--- src/rtl/instruction_sequencer_if.sv ---
// Sequencer-side bundle: instruction/ack/flag inputs and decoded control strobes.
// Sequencer uses the master modport; the ROM/RAM/ALU environment uses slave.
interface instruction_sequencer_if #(
  parameter int OP_BITS         = 4,
  parameter int MODE_WIDTH      = 4,
  parameter int OPERAND_WIDTH   = 8,
  parameter int ADDR_MODE_WIDTH = 2
) ();
  localparam int ROM_WIDTH = OP_BITS + MODE_WIDTH + OPERAND_WIDTH;

  logic [ROM_WIDTH-1:0]       rom_in;
  logic                       rom_valid;
  logic                       mem_ready;
  logic                       zero_flag;
  logic                       sign_flag;
  logic                       resume;
  logic [OPERAND_WIDTH-1:0]   operand_out;
  logic [ADDR_MODE_WIDTH-1:0] addr_mode_out;
  logic [OP_BITS-1:0]         alu_op_out;
  logic                       fetch_ena;
  logic                       execute_ena;
  logic                       write_ram_ena;
  logic                       write_reg_ena;
  logic                       jump_ena;
  logic                       halted;
  logic                       illegal;

  modport master (
    input  rom_in, rom_valid, mem_ready, zero_flag, sign_flag, resume,
    output operand_out, addr_mode_out, alu_op_out, fetch_ena, execute_ena,
           write_ram_ena, write_reg_ena, jump_ena, halted, illegal
  );

  modport slave (
    output rom_in, rom_valid, mem_ready, zero_flag, sign_flag, resume,
    input  operand_out, addr_mode_out, alu_op_out, fetch_ena, execute_ena,
           write_ram_ena, write_reg_ena, jump_ena, halted, illegal
  );
endinterface

--- src/rtl/instruction_sequencer.sv ---
// Multi-cycle instruction sequencer: FETCH/EXECUTE/EXECUTE_2/WRITE_BACK/HALT FSM over a latched IR.
// Outputs are combinational from state+IR; any DIR/INDIR access stalls in place until mem_ready.
module instruction_sequencer #(
  parameter int OP_BITS         = 4,
  parameter int MODE_WIDTH      = 4,
  parameter int OPERAND_WIDTH   = 8,
  parameter int ADDR_MODE_WIDTH = 2
) (
  input logic                    clk,
  input logic                    rst,
  instruction_sequencer_if.master bus
);
  localparam int ROM_WIDTH = OP_BITS + MODE_WIDTH + OPERAND_WIDTH;
  localparam int HALF      = OPERAND_WIDTH / 2;

  localparam logic [2:0] S_FETCH      = 3'd0;
  localparam logic [2:0] S_EXECUTE    = 3'd1;
  localparam logic [2:0] S_EXECUTE_2  = 3'd2;
  localparam logic [2:0] S_WRITE_BACK = 3'd3;
  localparam logic [2:0] S_HALT       = 3'd4;

  localparam logic [ADDR_MODE_WIDTH-1:0] AM_IMME  = ADDR_MODE_WIDTH'(0);
  localparam logic [ADDR_MODE_WIDTH-1:0] AM_DIR   = ADDR_MODE_WIDTH'(1);
  localparam logic [ADDR_MODE_WIDTH-1:0] AM_INDIR = ADDR_MODE_WIDTH'(2);
  localparam logic [ADDR_MODE_WIDTH-1:0] AM_REG   = ADDR_MODE_WIDTH'(3);

  localparam logic [MODE_WIDTH-1:0] M_NOP   = MODE_WIDTH'(0);
  localparam logic [MODE_WIDTH-1:0] M_IMM   = MODE_WIDTH'(1);
  localparam logic [MODE_WIDTH-1:0] M_LOAD  = MODE_WIDTH'(2);
  localparam logic [MODE_WIDTH-1:0] M_STORE = MODE_WIDTH'(3);
  localparam logic [MODE_WIDTH-1:0] M_R2R   = MODE_WIDTH'(4);
  localparam logic [MODE_WIDTH-1:0] M_R2M   = MODE_WIDTH'(5);
  localparam logic [MODE_WIDTH-1:0] M_M2R   = MODE_WIDTH'(6);
  localparam logic [MODE_WIDTH-1:0] M_M2M   = MODE_WIDTH'(7);
  localparam logic [MODE_WIDTH-1:0] M_HALT  = MODE_WIDTH'(8);

  localparam logic [OP_BITS-1:0] OP_PASS = OP_BITS'(0);
  localparam logic [OP_BITS-1:0] OP_ADD  = OP_BITS'(1);
  localparam logic [OP_BITS-1:0] OP_SUB  = OP_BITS'(2);
  localparam logic [OP_BITS-1:0] OP_AND  = OP_BITS'(7);
  localparam logic [OP_BITS-1:0] OP_OR   = OP_BITS'(8);
  localparam logic [OP_BITS-1:0] OP_XOR  = OP_BITS'(9);
  localparam logic [OP_BITS-1:0] OP_JA   = OP_BITS'(11);
  localparam logic [OP_BITS-1:0] OP_JZ   = OP_BITS'(12);
  localparam logic [OP_BITS-1:0] OP_JS   = OP_BITS'(13);
  localparam logic [OP_BITS-1:0] OP_JNZ  = OP_BITS'(14);
  localparam logic [OP_BITS-1:0] OP_JNS  = OP_BITS'(15);

  logic [2:0]                 state, state_nxt;
  logic [ROM_WIDTH-1:0]       ir;
  logic                       illegal_q;

  logic [OP_BITS-1:0]         opcode;
  logic [MODE_WIDTH-1:0]      mode;
  logic [OPERAND_WIDTH-1:0]   operand, src_field, dst_field;
  logic [ADDR_MODE_WIDTH-1:0] src_mode, dst_mode;
  logic                       two_op, mode_illegal, math2, is_jump, jump_cond, mem_wait;

  logic [OPERAND_WIDTH-1:0]   operand_o;
  logic [ADDR_MODE_WIDTH-1:0] addr_mode_o;
  logic [OP_BITS-1:0]         alu_op_o;
  logic                       fetch_o, exec_o, wram_o, wreg_o, jump_o, halted_o;

  assign opcode    = ir[ROM_WIDTH-1 -: OP_BITS];
  assign mode      = ir[OPERAND_WIDTH +: MODE_WIDTH];
  assign operand   = ir[OPERAND_WIDTH-1:0];
  assign src_field = OPERAND_WIDTH'(operand[OPERAND_WIDTH-1:HALF]);
  assign dst_field = OPERAND_WIDTH'(operand[HALF-1:0]);

  assign math2   = (opcode == OP_ADD) || (opcode == OP_SUB) || (opcode == OP_AND) ||
                   (opcode == OP_OR)  || (opcode == OP_XOR);
  assign is_jump = (opcode >= OP_JA);

  always_comb begin
    src_mode     = AM_IMME;
    dst_mode     = AM_IMME;
    two_op       = 1'b0;
    mode_illegal = 1'b0;
    case (mode)
      M_NOP, M_IMM, M_HALT: begin end
      M_LOAD, M_STORE:      src_mode = AM_DIR;
      M_R2R: begin src_mode = AM_REG;   dst_mode = AM_REG;   two_op = 1'b1; end
      M_R2M: begin src_mode = AM_REG;   dst_mode = AM_INDIR; two_op = 1'b1; end
      M_M2R: begin src_mode = AM_INDIR; dst_mode = AM_REG;   two_op = 1'b1; end
      M_M2M: begin src_mode = AM_INDIR; dst_mode = AM_INDIR; two_op = 1'b1; end
      default: mode_illegal = 1'b1;
    endcase
  end

  always_comb begin
    jump_cond = 1'b0;
    case (opcode)
      OP_JA:   jump_cond = 1'b1;
      OP_JZ:   jump_cond = bus.zero_flag;
      OP_JS:   jump_cond = bus.sign_flag;
      OP_JNZ:  jump_cond = !bus.zero_flag;
      OP_JNS:  jump_cond = !bus.sign_flag;
      default: jump_cond = 1'b0;
    endcase
  end

  always_comb begin
    state_nxt   = state;
    operand_o   = '0;
    addr_mode_o = AM_IMME;
    alu_op_o    = OP_PASS;
    fetch_o     = 1'b0;
    exec_o      = 1'b0;
    wram_o      = 1'b0;
    wreg_o      = 1'b0;
    jump_o      = 1'b0;
    halted_o    = 1'b0;
    mem_wait    = 1'b0;
    case (state)
      S_FETCH: begin
        fetch_o = 1'b1;
        if (bus.rom_valid) state_nxt = S_EXECUTE;
      end
      S_EXECUTE: begin
        // First pass of a two-operand math op only moves the source, so the ALU passes it through.
        alu_op_o    = (math2 && mode != M_IMM) ? OP_PASS : opcode;
        operand_o   = two_op ? src_field : operand;
        addr_mode_o = src_mode;
        mem_wait    = ((src_mode == AM_DIR) || (src_mode == AM_INDIR)) && !bus.mem_ready;
        wram_o      = (mode == M_STORE);
        if (!mem_wait) begin
          exec_o = !((mode == M_NOP) || (mode == M_STORE) || (mode == M_HALT) ||
                     mode_illegal || is_jump);
          jump_o = is_jump && jump_cond;
          if (mode == M_HALT)                         state_nxt = S_HALT;
          else if (math2 && mode != M_IMM && two_op)  state_nxt = S_EXECUTE_2;
          else if (two_op && !jump_o)                 state_nxt = S_WRITE_BACK;
          else                                        state_nxt = S_FETCH;
        end
      end
      S_EXECUTE_2: begin
        alu_op_o    = opcode;
        operand_o   = dst_field;
        addr_mode_o = dst_mode;
        mem_wait    = (dst_mode == AM_INDIR) && !bus.mem_ready;
        if (!mem_wait) begin
          exec_o    = 1'b1;
          state_nxt = S_WRITE_BACK;
        end
      end
      S_WRITE_BACK: begin
        operand_o   = dst_field;
        addr_mode_o = dst_mode;
        wreg_o      = (dst_mode == AM_REG);
        wram_o      = (dst_mode == AM_INDIR);
        mem_wait    = (dst_mode == AM_INDIR) && !bus.mem_ready;
        if (!mem_wait) state_nxt = S_FETCH;
      end
      S_HALT: begin
        halted_o = 1'b1;
        if (bus.resume) state_nxt = S_FETCH;
      end
      default: state_nxt = S_FETCH;
    endcase
  end

  always_ff @(posedge clk or posedge rst) begin
    if (rst) begin
      state     <= S_FETCH;
      ir        <= '0;
      illegal_q <= 1'b0;
    end else begin
      state <= state_nxt;
      if (state == S_FETCH && bus.rom_valid) ir <= bus.rom_in;
      if (state == S_EXECUTE && mode_illegal) illegal_q <= 1'b1;
    end
  end

  assign bus.operand_out   = operand_o;
  assign bus.addr_mode_out = addr_mode_o;
  assign bus.alu_op_out    = alu_op_o;
  assign bus.fetch_ena     = fetch_o;
  assign bus.execute_ena   = exec_o;
  assign bus.write_ram_ena = wram_o;
  assign bus.write_reg_ena = wreg_o;
  assign bus.jump_ena      = jump_o;
  assign bus.halted        = halted_o;
  assign bus.illegal       = illegal_q;
endmodule

--- src/flat_wrapper.sv ---
// flat-port wrapper written by rule: the top's interface ports become plain ports
module instruction_sequencer_flat 
#(
  parameter int OP_BITS         = 4,
  parameter int MODE_WIDTH      = 4,
  parameter int OPERAND_WIDTH   = 8,
  parameter int ADDR_MODE_WIDTH = 2
)
  (clk, rst, bus_rom_in, bus_rom_valid, bus_mem_ready, bus_zero_flag, bus_sign_flag, bus_resume, bus_operand_out, bus_addr_mode_out, bus_alu_op_out, bus_fetch_ena, bus_execute_ena, bus_write_ram_ena, bus_write_reg_ena, bus_jump_ena, bus_halted, bus_illegal);
  instruction_sequencer_if #(.OP_BITS(OP_BITS), .MODE_WIDTH(MODE_WIDTH), .OPERAND_WIDTH(OPERAND_WIDTH), .ADDR_MODE_WIDTH(ADDR_MODE_WIDTH)) bus_i ();
  input logic clk;
  input logic rst;
  input wire logic [$bits(bus_i.rom_in)-1:0] bus_rom_in;
  input wire logic [$bits(bus_i.rom_valid)-1:0] bus_rom_valid;
  input wire logic [$bits(bus_i.mem_ready)-1:0] bus_mem_ready;
  input wire logic [$bits(bus_i.zero_flag)-1:0] bus_zero_flag;
  input wire logic [$bits(bus_i.sign_flag)-1:0] bus_sign_flag;
  input wire logic [$bits(bus_i.resume)-1:0] bus_resume;
  output wire logic [$bits(bus_i.operand_out)-1:0] bus_operand_out;
  output wire logic [$bits(bus_i.addr_mode_out)-1:0] bus_addr_mode_out;
  output wire logic [$bits(bus_i.alu_op_out)-1:0] bus_alu_op_out;
  output wire logic [$bits(bus_i.fetch_ena)-1:0] bus_fetch_ena;
  output wire logic [$bits(bus_i.execute_ena)-1:0] bus_execute_ena;
  output wire logic [$bits(bus_i.write_ram_ena)-1:0] bus_write_ram_ena;
  output wire logic [$bits(bus_i.write_reg_ena)-1:0] bus_write_reg_ena;
  output wire logic [$bits(bus_i.jump_ena)-1:0] bus_jump_ena;
  output wire logic [$bits(bus_i.halted)-1:0] bus_halted;
  output wire logic [$bits(bus_i.illegal)-1:0] bus_illegal;
  assign bus_i.rom_in = bus_rom_in;
  assign bus_i.rom_valid = bus_rom_valid;
  assign bus_i.mem_ready = bus_mem_ready;
  assign bus_i.zero_flag = bus_zero_flag;
  assign bus_i.sign_flag = bus_sign_flag;
  assign bus_i.resume = bus_resume;
  assign bus_operand_out = bus_i.operand_out;
  assign bus_addr_mode_out = bus_i.addr_mode_out;
  assign bus_alu_op_out = bus_i.alu_op_out;
  assign bus_fetch_ena = bus_i.fetch_ena;
  assign bus_execute_ena = bus_i.execute_ena;
  assign bus_write_ram_ena = bus_i.write_ram_ena;
  assign bus_write_reg_ena = bus_i.write_reg_ena;
  assign bus_jump_ena = bus_i.jump_ena;
  assign bus_halted = bus_i.halted;
  assign bus_illegal = bus_i.illegal;
  instruction_sequencer #(.OP_BITS(OP_BITS), .MODE_WIDTH(MODE_WIDTH), .OPERAND_WIDTH(OPERAND_WIDTH), .ADDR_MODE_WIDTH(ADDR_MODE_WIDTH)) u_core (.clk(clk), .rst(rst), .bus(bus_i));
endmodule
--- config.mk ---
export PLATFORM = asap7
export DESIGN_NAME = instruction_sequencer_flat
export DESIGN_NICKNAME = d
export VERILOG_FILES = /design/src/rtl/instruction_sequencer_if.sv /design/src/rtl/instruction_sequencer.sv /design/src/flat_wrapper.sv
export SDC_FILE = /design/constraint.sdc
export NUM_CORES = 1
export LEC_CHECK = 0
export BUFFER_PORTS_ARGS = -buffer_cell BUFx2_ASAP7_75t_R
export CAP_MARGIN = 20
export CELL_PAD_IN_SITES_DETAIL_PLACEMENT = 0
export CELL_PAD_IN_SITES_GLOBAL_PLACEMENT = 1
export CORE_ASPECT_RATIO = 0.75
export CORE_MARGIN = 1.2
export CORE_UTILIZATION = 44
export CORNER = BC
export DETAILED_ROUTE_END_ITERATION = 12
export PLACE_DENSITY = 0.95
export SLEW_MARGIN = 20
export SYNTH_ARGS = -nofsm -noshare
export SYNTH_HDL_FRONTEND = slang
export SYNTH_SLANG_ARGS = --single-unit
--- constraint.sdc ---
# times in ps, capacitances in fF
create_clock -name clk -period 375 [get_ports clk]
set_input_delay 56.25 -clock clk [delete_from_list [all_inputs] [get_ports clk]]
set_output_delay 56.25 -clock clk [all_outputs]
set_load 2 [all_outputs]
After elaboration in Yosys (flattened, before gate mapping)
Index checks and enable logic that the tools add are counted.

cells by class
  $lt $le $gt $ge = 1
  equality and inequality tests = 32
  muxes and demuxes = 28
  reductions and logical operators = 33

operators with widths
  kind                  count
  $eq A4 B4 Y1 const B  8
  $mux W3               7
  $eq A4 B3 Y1 const B  5
  $pmux W8 S2           1
  $pmux W3 S5           1
  $eq A4 B2 Y1 const B  3
  $reduce_or A2 Y1      6
  $ne A2 B2 Y1 const B  5
  $logic_or A1 B1 Y1    9
  $mux W1               9
  $reduce_or A9 Y1      1
  $eq A4 B1 Y1 const B  2
  $logic_and A1 B1 Y1   8
  $mux W8               1
  $pmux W2 S2           2
  $pmux W4 S2           1
  $eq A2 B2 Y1 const B  3
  $eq A3 B2 Y1 const B  2
  $pmux W2 S3           1
  $logic_not A1 Y1      5
  $pmux W1 S5           1
  $reduce_and A5 Y1     1
  $ge A4 B4 Y1 const B  1
  $logic_not A4 Y1      1
  9 further kinds       10

word-level totals
  register bits after elaboration = 20
  bits of input ports = 23
  output and inout bits = 21
  word-level logic and storage cells = 97

Longest topological paths before layout
Gate-level depths: netlist of the first run.

  word-level depth = 11
  depth in mapped cells = 7
  mapped depth without buffers = 5

Worst setup path after synthesis of the first run
OpenSTA, ideal clock, no wires.

  path kind = register -> output
  from = register u_core.state[0]
  to = output port bus_operand_out[0]
  arrival = 157.4 ps
  required time = 318.8 ps
  setup slack = 161.3 ps
  stages on the path, launching flop included = 6
  path buffers = 0
  cell sequence = DFFASRHQNx1 > INVx2 > AND3x4 > NAND2x1 > AND2x2 > OAI22x1

on the way
  cells in the longest elaborated chain, start to end = 3
  elaborated cells between the ends (all ways) = 5
  those cells by class = eq/ne (3); mux (1); reduce/logical (1)

ends and longest elaborated chain
  item                        RTL line                      RTL
  start, declared             instruction_sequencer.sv:49   logic [2:0] state, state_nxt;
  start signal, assigned      instruction_sequencer.sv:168  state <= state_nxt;
  $eq A3 B2 Y1                instruction_sequencer.sv:114  case (state)
  $reduce_or A2 Y1 (no line)  --
  $pmux W8 S2 *               instruction_sequencer.sv:114
  end, declared               flat_wrapper.sv:19            output wire logic [$bits(bus_i.operand_out)-1:0] bus_operand_out;

Every way passes the cells marked *; elsewhere a longest branch is shown, timed or not.

Final worst setup path of the first run
  from = register u_core.state[2]
  to = output port bus_operand_out[1]

Same word-level chain as after synthesis.

==> results.md, run 1 <==
- Largest net degree at the start of global routing: 26
- M2 WL: 157 um
- Router iterations before antenna repair: 3
- Mapped Area: 19.93 um2
- Fin. max-slew vios: 0
- DP Area: 24.01 um2
- M3 WL: 169 um
- Avg Vias per Cell: 6.496
- Gr ovfl total: 0
- Synthesized flop and latch total: 20
- Leakage: 0.01249 uW
- Period minus WS final: 283.0 ps
- Die Span Y: 8.228 um
- Area delta synth->final: 21.58%
- Post-synth ARST share: 100.0%
- Total CTS buffers: 3
- Critical Path Sink Type: primary output
- Clock transition at path regs: 24 ps
- Peak supply drop: 0.005639 V
- Global-route wire length before repair: 652 um
- Crit Path Class: reg -> out
- Final Worst Setup Slack: 92.02 ps
- Reg area: 7.582 um2
- Cell area after layout: 24.23 um2
- Die width: 10.17 um
- H-tree depth: 1
- Peak Freq: 3534 MHz
- Register-to-register setup slack: 177 ps
- Worst-case clock buffer depth: 2
- Fraction of the yosys area taken by sequential cells: 38.04%
- Wire per inst: 1.660 um
- Vias in the first global route: 1438
- Outcome: complete, no violations
- Cells after synthesis: 146
- Placeable Area: 43.78 um2
- CTS root buf: BUFx2
- Yosys warns: 1
- RR Startpoint: u_core.state[2]
- GR Util All Layers: 6.072%
- Worst-Margin Slew: 123.4 ps
- Max-Cap Viols: 0
- Number of remaining DRC errors: 0
- Final setup violation count: 0
- Final nets: 227
- Critical Path Source: u_core.state[2]
- CP endpoint: bus_operand_out[1]
- Placement Setup Slack: 134.7 ps
- Setup Skew: 2.773 ps
- Syn Area/Cell: 0.1365 um2
- Fin crit share: 75.46%
- Hold Path Class: in -> reg
- Vias: 1585
- Synth Flop Type: DFFASRHQNx1
- Fillers: 245
- Area leader, netlist: DFFASRHQNx1
- Placer Congestion: 0.5235
- CP startpoint kind: register
- Initial Utilization: 45.52%
- N_diodes: 0
- Setup_tns: 0 ps
- Post-CTS Hold Fix Bufs: 0
- WL M4: 52 um
- RSZ-0062 raised after global routing: false
- Final hold violation count: 0
- Post-Layout Cell Count: 244
- Core Rows: 21
- Placed Cells: 241
- Post CTS Setup Buffer Count: 0
- Total Die Area: 83.69 um2
- Yosys top cell area share: 38.04%
- Fraction of layout cells with a size suffix above 1: 44.06%
- Post-Route WL: 405 um
- Max FO, Critical Path: 11
- Required time of the worst setup path: 319 ps
- CTS tree: built
- # clock sinks: 20
- WP data arrival: 227 ps
- Post-DP HPWL: 318.2 um
- Worst-skew pair later-pin latency: 34 ps
- Worst reg2reg path depth: 3
- I/O pins: 44
- Multi-input logic area: 10.44 um2
- Cells resized by post-CTS repair: 0
- Reg2reg end: u_core.ir[0]
- IO buf count: 43
- Initial DRC count: 65
- Slew HR: 61.43%
- Max layer used: M5
- P per Cell Area: 25810 nW/um2
- Dominant cells by area after synthesis: DFFASRHQNx1 (38%), OA21x2 (13%), NAND2x1 (7.5%), AO21x1 (4.4%), AND4x1 (3.1%)
- Post-route ant nets: 0
- Netlist cell types: 28
## layout make-up
type,count,share of cell area [%]
clock buffers,3,0.9025
inverters,16,3.129
flip-flops and latches,20,31.29
well taps,42,5.054
multi-input cells,100,43.08
repair buffers,43,12.94
tie cells,20,3.610
## placed cells by master (no fill, tap or decap), types with 2 or more instances in the layout
master	Yosys	layout
OA33x2	2	2
OR4x1	4	4
INVx1	14	14
AO21x1	10	10
DFFASRHQNx1	20	20
OR3x1	7	7
AND4x1	6	6
OA21x2	26	26
AND3x4	2	2
AND3x1	4	4
NOR2x1	6	6
OAI22x1	4	4
AND2x2	3	3
NAND2x1	17	17
XOR2x2	3	3
BUFx2	2	46
TIEHIx1	1	20
## power breakdown
group	internal, uW	switching (uW)	total [uW]
Clock	11.0	23.2	34.2
Combinational	211	188	399
Sequential	133	59.3	192
Total	355	270	625
## sequential cells by signal, summed over array words and instances, names as in the netlist
signal and flops:
u_core.state 3, u_core.bus.illegal 1, u_core.ir 16
## critical path, cell delays in order, from the launching register on
cell	delay [ps]
DFFASRHQNx1	72
AND3x4	40
NAND2x1	22
AND2x2	28
OAI22x1	10
BUFx2	18
## per-layer routing
layer	GRT usage, %	vias to the layer above
M1	-	599
M2	14.52	837
M3	10.01	121
M4	2.967	28
M5	2.809	0
M6	0	0
M7	0	-
## how the worst min path moves through the flow
stage	start	depth (start not counted)	endpoint
3_5_place_dp	u_core.bus.illegal	1	u_core.bus.illegal
3_3_place_gp	u_core.bus.illegal	1	u_core.bus.illegal
2_1_floorplan	u_core.bus.illegal	1	u_core.bus.illegal
6_report	bus_rom_in[2]	2	u_core.ir[2]
4_1_cts	bus_rom_in[2]	2	u_core.ir[2]
5_1_grt	bus_rom_in[2]	2	u_core.ir[2]
## kinds of logic after synthesis
| kind of cell | after synthesis | synth area share (%) |
|---|---|---|
| other | 1 | 0.2195 |
| DFF | 20 | 38.04 |
| buffers and inverters | 25 | 9.364 |
| AOI/OAI and AO/OA | 46 | 25.38 |
| xor gates and xnor gates | 3 | 2.414 |
| and+or+nand+nor | 51 | 24.58 |
## synth_stat cells, types with 2 or more instances
master,instances
INVx1,14
BUFx2,2
AND4x1,6
BUFx3,3
OA21x2,26
OR3x1,7
OR4x1,4
DFFASRHQNx1,20
AND3x1,4
NOR2x1,6
AO21x1,10
NAND2x1,17
OAI22x1,4
AND2x2,3
AND3x4,2
BUFx6f,3
OA33x2,2
XOR2x2,3
## through the flow
stage | total power (uW) | utilization, % | hold WS (ps)
2_1_floorplan | 532.9 | - | 35.90
3_3_place_gp | 592.2 | 54.85 | 37.03
3_5_place_dp | 592.9 | 54.85 | 37.04
4_1_cts | 626.5 | 55.34 | 33.03
5_1_grt | 649.7 | 55.34 | 31.76
6_report | 625.5 | 55.34 | 33.57
Power figures use the tool's default switching activity.
==> run 2: changes to the inputs <==
- CORE_UTILIZATION: 44 -> 37
- PLACE_DENSITY: 0.95 -> 0.88
- clock period: 375 -> 240 ps (I/O delays scaled with it)
==> run 2 against run 1 <==
  * Clock-buffer cell count stayed put
  * Core utilization shrank 4.5 points
  * Sequential cell count unchanged
  * Largest power group unchanged
==> results.md, run 2 (synthesis gave the netlist of run 1 again) <==
- Cell area after layout: 25.46 um2 (was 24.23 um2)
- Sequential Power Share: 25.9% (was 30.7%)
- WP data arrival: 200 ps (was 227 ps)
- Placeable Area: 50.04 um2 (was 43.78 um2)
- Critical Path Max Stage Delay: 56 ps (was 72 ps)
- Period minus WS final: 236.1 ps
- Most used cell, CP: OA21x2
- Initial DRC count: 43 (was 65)
- Worst path bufs/invs: 1 (unchanged)
- CTS tree: built (unchanged)
- Fillers: 302 (was 245)
- Largest delay share family, worst path: simple AND/OR/NAND/NOR gates (unchanged)
- N_diodes: 0 (unchanged)
- Final nets: 238 (was 227)
- M3 WL: 184 um (was 169 um)
- Crit Path Class: reg -> out (unchanged)
- Switch Pwr: 440.3 uW (was 270.2 uW)
- Max reg flops: 16 (unchanged)
- Wire per inst: 1.686 um (was 1.660 um)
- Setup_tns: 0 ps (unchanged)
- Peak Freq: 4235 MHz
- Vias in the first global route: 1460 (was 1438)
- Critical Path Sink Type: primary output (unchanged)
- Fin. max-slew vios: 0 (unchanged)
- Die width: 10.87 um (was 10.17 um)
- Post-Route WL: 435 um (was 405 um)
- M2 WL: 171 um (was 157 um)
- WL M4: 61 um (was 52 um)
- Required time of the worst setup path: 204 ps (was 319 ps)
- Vias: 1622 (was 1585)
- Most common cell after layout, fill and taps aside: BUFx2 (unchanged)
- RSZ-0062 raised after global routing: true (was false)
- Die Span Y: 8.756 um (was 8.228 um)
- Final hold violation count: 0 (unchanged)
- Slowest-stage cell, CP: DFFASRHQNx1 (unchanged)
- Placer Congestion: 0.5443 (was 0.5235)
- Final setup violation count: 0 (unchanged)
- IO buf count: 43 (unchanged)
- Router iterations before antenna repair: 2 (was 3)
- Switching share of power: 42.10% (was 43.19%)
- Clk pwr share: 5.8% (was 5.5%)
- Crit-path cells: OR2x2 > OR3x1 > AND4x1 > OA21x2 > OA21x2 > BUFx3 (was AND3x4 > NAND2x1 > AND2x2 > OAI22x1 > BUFx2)
- DP Area: 24.33 um2 (was 24.01 um2)
- I/O pins: 44 (unchanged)
- Gate power share: 68.3% (was 63.8%)
- Area delta synth->final: 27.72% (was 21.58%)
- Initial Utilization: 39.83% (was 45.52%)
- Worst-skew pair later-pin latency: 35 ps (was 34 ps)
- Hold Path Class: in -> reg (unchanged)
- Post-DP HPWL: 334.7 um (was 318.2 um)
- Max-Cap Viols: 0 (unchanged)
- Worst-case clock buffer depth: 2 (unchanged)
- # clock sinks: 20 (unchanged)
- Fraction of layout cells with a size suffix above 1: 47.66% (was 44.06%)
- Worst-Margin Slew: 126.0 ps (was 123.4 ps)
- Total CTS buffers: 3 (unchanged)
- Total Die Area: 95.21 um2 (was 83.69 um2)
- Clock transition at path regs: 27 ps (was 24 ps)
- Avg Vias per Cell: 6.287 (was 6.496)
- Core Rows: 22 (was 21)
- Peak supply drop: 0.01056 V (was 0.005639 V)
- Gr ovfl total: 0 (unchanged)
- Max FO, Critical Path: 4 (was 11)
- Top reg by flops: u_core.ir (unchanged)
- CTS root buf: BUFx2 (unchanged)
- Slew HR: 60.63% (was 61.43%)
- Setup Skew: 2.987 ps (was 2.773 ps)
- Largest net degree at the start of global routing: 26 (unchanged)
- Post-route ant nets: 0 (unchanged)
- Outcome: complete, no violations (unchanged)
- Number of remaining DRC errors: 0 (unchanged)
- H-tree depth: 1 (unchanged)
- GR Util All Layers: 5.613% (was 6.072%)
- Internal Power: 605.5 uW (was 355.3 uW)
- P per Cell Area: 41080 nW/um2 (was 25810 nW/um2)
- CP startpoint kind: register (unchanged)
- Most frequent cells in the layout: BUFx2 (42), OA21x2 (26), DFFASRHQNx1 (20), TIEHIx1 (20), NAND2x1 (17) (was BUFx2 (46), OA21x2 (26), DFFASRHQNx1 (20), TIEHIx1 (20), NAND2x1 (17))
- Global-route wire length before repair: 702 um (was 652 um)
- Leakage: 0.01356 uW (was 0.01249 uW)
- Fin crit share: 98.38%
==> run 2: final timing paths <==
kind	startpoint	depth (start not counted)	slack, ps	to
setup / recovery	u_core.ir[13]	6	4	bus_alu_op_out[1]
hold / removal	bus_rom_in[4]	2	12	u_core.ir[4]
setup reg to reg	u_core.state[1]	5	53	u_core.ir[9]
hold reg to reg	u_core.bus.illegal	1	37	u_core.bus.illegal
max in group asynchronous	rst	2	191	u_core.state[0]
min in group asynchronous	rst	2	26	u_core.ir[11]
==> run 2: repair_timing <==
item,4_1_cts,5_1_grt
cloned,0,0
resized for setup,0,5
hold buffers,0,0
setup buffers,2,6
setup endpoints to repair,5,9
pin swaps,0,4
==> run 2: power by group through the flow <==
stage          Combinational, uW  Clock, uW  Sequential [uW]
3_3_place_gp                 644          0              296
2_1_floorplan                565          0              267
5_1_grt                      745       65.4              276
3_5_place_dp                 643          0              297
6_report                     714       60.8              271
4_1_cts                      657       61.5              288
==> run 2: layer usage <==
metal  up-vias  track usage [%]  share of wire, %
M6           0                0                 0
M4          20            3.799                14
M2         859            12.73                39
M1         622                -                 -
M5           0            1.367               3.9
M7           -                0                 0
M3         121            9.669                42
==> run 2: final cells by class <==
class	instances	area (um2)	share of cell area, %
Clock buffer	3	0.2187	0.8591
Timing Repair Buffer	54	4.214	16.55
Sequential cell	20	7.582	29.78
Clock inverter	1	0.07290	0.2864
Tie cell	20	0.8748	3.436
Tap cell	44	1.283	5.040
Inverter	16	0.7727	3.036
Multi-Input combinational cell	100	10.44	41.01
==> run 2: metrics by stage <==
stage | cells | setup WS (ps) | hold WS (ps) | total power [uW] | utilization, %
floorplan | 165 | 46.59 | 35.90 | 832.7 | -
global placement | 246 | 40.98 | 37.05 | 940.0 | 48.63
detailed placement | 246 | 39.38 | 37.34 | 940.1 | 48.63
CTS | 252 | 2.238 | 11.25 | 1007 | 49.56
global route | 258 | -2.071 | 9.768 | 1087 | 50.87
finish | 258 | 3.896 | 11.67 | 1046 | 50.87
==> run 3: changes to the inputs <==
- CORE_UTILIZATION: 37 -> 44
- PLACE_DENSITY: 0.88 -> 0.95
- clock period: 240 -> 290 ps (I/O delays scaled with it)
==> run 3 against run 2 <==
  * Global-route usage is 0.38 points higher
  * Register-to-register slack improved by 51 ps
  * Critical path depth is the same
  * Worst hold slack improved by 7.8 ps
  * Via count shrank 5.9%
  * Critical path type unchanged
  * Largest cell class unchanged
  * Largest power group unchanged
==> results.md, run 3 (synthesis gave the netlist of run 1 again) <==
- Outcome: complete, no violations (unchanged)
- Required time of the worst setup path: 247 ps (was 204 ps)
- Peak Freq: 3719 MHz
- Largest net degree at the start of global routing: 26 (unchanged)
- Crit-path cells: INVx2 > AND3x4 > NAND2x1 > AND2x2 > OAI22x1 > BUFx2 (was OR2x2 > OR3x1 > AND4x1 > OA21x2 > OA21x2 > BUFx3)
- Post-DP HPWL: 316.1 um (was 334.7 um)
- WP data arrival: 225 ps (was 200 ps)
- Hold Path Class: in -> reg (unchanged)
- Final nets: 228 (was 238)
- Total Die Area: 83.69 um2 (was 95.21 um2)
- IO buf count: 43 (unchanged)
- Post CTS Setup Buffer Count: 0 (was 2)
- WL M4: 47 um (was 61 um)
- Peak supply drop: 0.008435 V (was 0.01056 V)
- M2 WL: 159 um (was 171 um)
- Cells resized by post-CTS repair: 0 (unchanged)
- Fillers: 240 (was 302)
- Final Worst Setup Slack: 21.12 ps (was 3.896 ps)
- N_diodes: 0 (unchanged)
- Max-Cap Viols: 0 (unchanged)
- Critical Path Max Stage Delay: 63 ps (was 56 ps)
- Fraction of layout cells with a size suffix above 1: 44.61% (was 47.66%)
- H-tree depth: 1 (unchanged)
- Placement Setup Slack: 64.69 ps (was 39.38 ps)
- Fin. max-slew vios: 0 (unchanged)
- Post-CTS Hold Fix Bufs: 0 (unchanged)
- Vias in the first global route: 1423 (was 1460)
- Total CTS buffers: 3 (unchanged)
- Final setup violation count: 0 (unchanged)
- P per Cell Area: 33670 nW/um2 (was 41080 nW/um2)
- I/O pins: 44 (unchanged)
- CTS root buf: BUFx2 (unchanged)
- Fin crit share: 92.72%
- Post-Route WL: 395 um (was 435 um)
- Initial DRC count: 59 (was 43)
- Setup_tns: 0 ps (unchanged)
- RSZ-0062 raised after global routing: false (was true)
- Post-route ant nets: 0 (unchanged)
- Placer Congestion: 0.5229 (was 0.5443)
- Max reg flops: 16 (unchanged)
- Final hold violation count: 0 (unchanged)
- Crit Path Class: reg -> out (unchanged)
- Post-Layout Cell Count: 246 (was 258)
- CP startpoint kind: register (unchanged)
- Placeable Area: 43.78 um2 (was 50.04 um2)
- Critical Path Sink Type: primary output (unchanged)
- Total power draw: 824.7 uW (was 1046 uW)
- Gr ovfl total: 0 (unchanged)
- Number of remaining DRC errors: 0 (unchanged)
- Max FO, Critical Path: 7 (was 4)
- # clock sinks: 20 (unchanged)
- Global-route wire length before repair: 640 um (was 702 um)
- Placed Cells: 242 (was 246)
- Largest delay share family, worst path: simple AND/OR/NAND/NOR gates (unchanged)
- Clock transition at path regs: 27 ps (about the same)
- CTS tree: built (unchanged)
- Initial Utilization: 45.52% (was 39.83%)
- Leakage: 0.01279 uW (was 0.01356 uW)
- M3 WL: 161 um (was 184 um)
- Top reg by flops: u_core.ir (unchanged)
- Area delta synth->final: 22.90% (was 27.72%)
- Worst-skew pair later-pin latency: 35 ps (about the same)
- Die Span Y: 8.228 um (was 8.756 um)
- Router iterations before antenna repair: 2 (unchanged)
- Setup Skew: 3.194 ps (was 2.987 ps)
- Slowest-stage cell, CP: DFFASRHQNx1 (unchanged)
- Die width: 10.17 um (was 10.87 um)
- Wire per inst: 1.606 um (was 1.686 um)
- Most common cell after layout, fill and taps aside: BUFx2 (unchanged)
- Avg Vias per Cell: 6.203 (was 6.287)
- Most frequent cells in the layout: BUFx2 (46), OA21x2 (26), DFFASRHQNx1 (20), TIEHIx1 (20), NAND2x1 (17) (was BUFx2 (42), OA21x2 (26), DFFASRHQNx1 (20), TIEHIx1 (20), NAND2x1 (17))
- Worst-Margin Slew: 122.5 ps (was 126.0 ps)
- Worst-case clock buffer depth: 2 (unchanged)
- Core Rows: 21 (was 22)
- Slew HR: 61.72% (was 60.63%)
- Period minus WS final: 268.9 ps
- GR Util All Layers: 5.993% (was 5.613%)
- Worst path bufs/invs: 2 (was 1)
- Vias: 1526 (was 1622)
## run 3: final cells by class
cell class | count | area, um2 | share of cell area, %
clock buffers | 4 | 0.3937 | 1.607
inverters | 16 | 0.7582 | 3.095
multi-input cells | 100 | 10.44 | 42.62
flip-flops and latches | 20 | 7.582 | 30.95
well taps | 42 | 1.225 | 5.000
tie cells | 20 | 0.8748 | 3.571
repair buffers | 44 | 3.222 | 13.15
## run 3: path summary, 6_finish.rpt
path | cells after the start | startpoint | endpoint | slack (ps)
max in group asynchronous | 2 | rst | u_core.state[1] | 235
max | 6 | u_core.state[0] | bus_operand_out[2] | 21
min | 2 | bus_rom_in[4] | u_core.ir[4] | 19
min reg2reg | 1 | u_core.bus.illegal | u_core.bus.illegal | 38
min in group asynchronous | 2 | rst | u_core.ir[11] | 34
max reg2reg | 5 | u_core.state[0] | u_core.state[1] | 104
## run 3: per-layer routing
| layer | global-route usage [%] | part of all wire [%] | vias to the layer above |
|---|---|---|---|
| M1 | - | - | 602 |
| M2 | 13.93 | 40 | 795 |
| M3 | 10.28 | 41 | 101 |
| M4 | 3.017 | 12 | 28 |
| M5 | 2.605 | 6.8 | 0 |
| M6 | 0 | 0 | 0 |
| M7 | 0 | 0 | - |
## run 3: report_power, final
part / switching (uW) / internal, uW
clock network: 33.0 / 29.6
logic: 242 / 274
registers: 74.3 / 172
## run 3: through the flow
stage | utilization, % | instance area [um2] | hold WS [ps]
finish | 55.94 | 24.49 | 19.45
global route | 55.94 | 24.49 | 18.70
CTS | 55.94 | 24.49 | 20.04
detailed placement | 55.05 | 24.10 | 38.28
global placement | 55.05 | 24.10 | 36.98
floorplan | - | 20.76 | 35.90
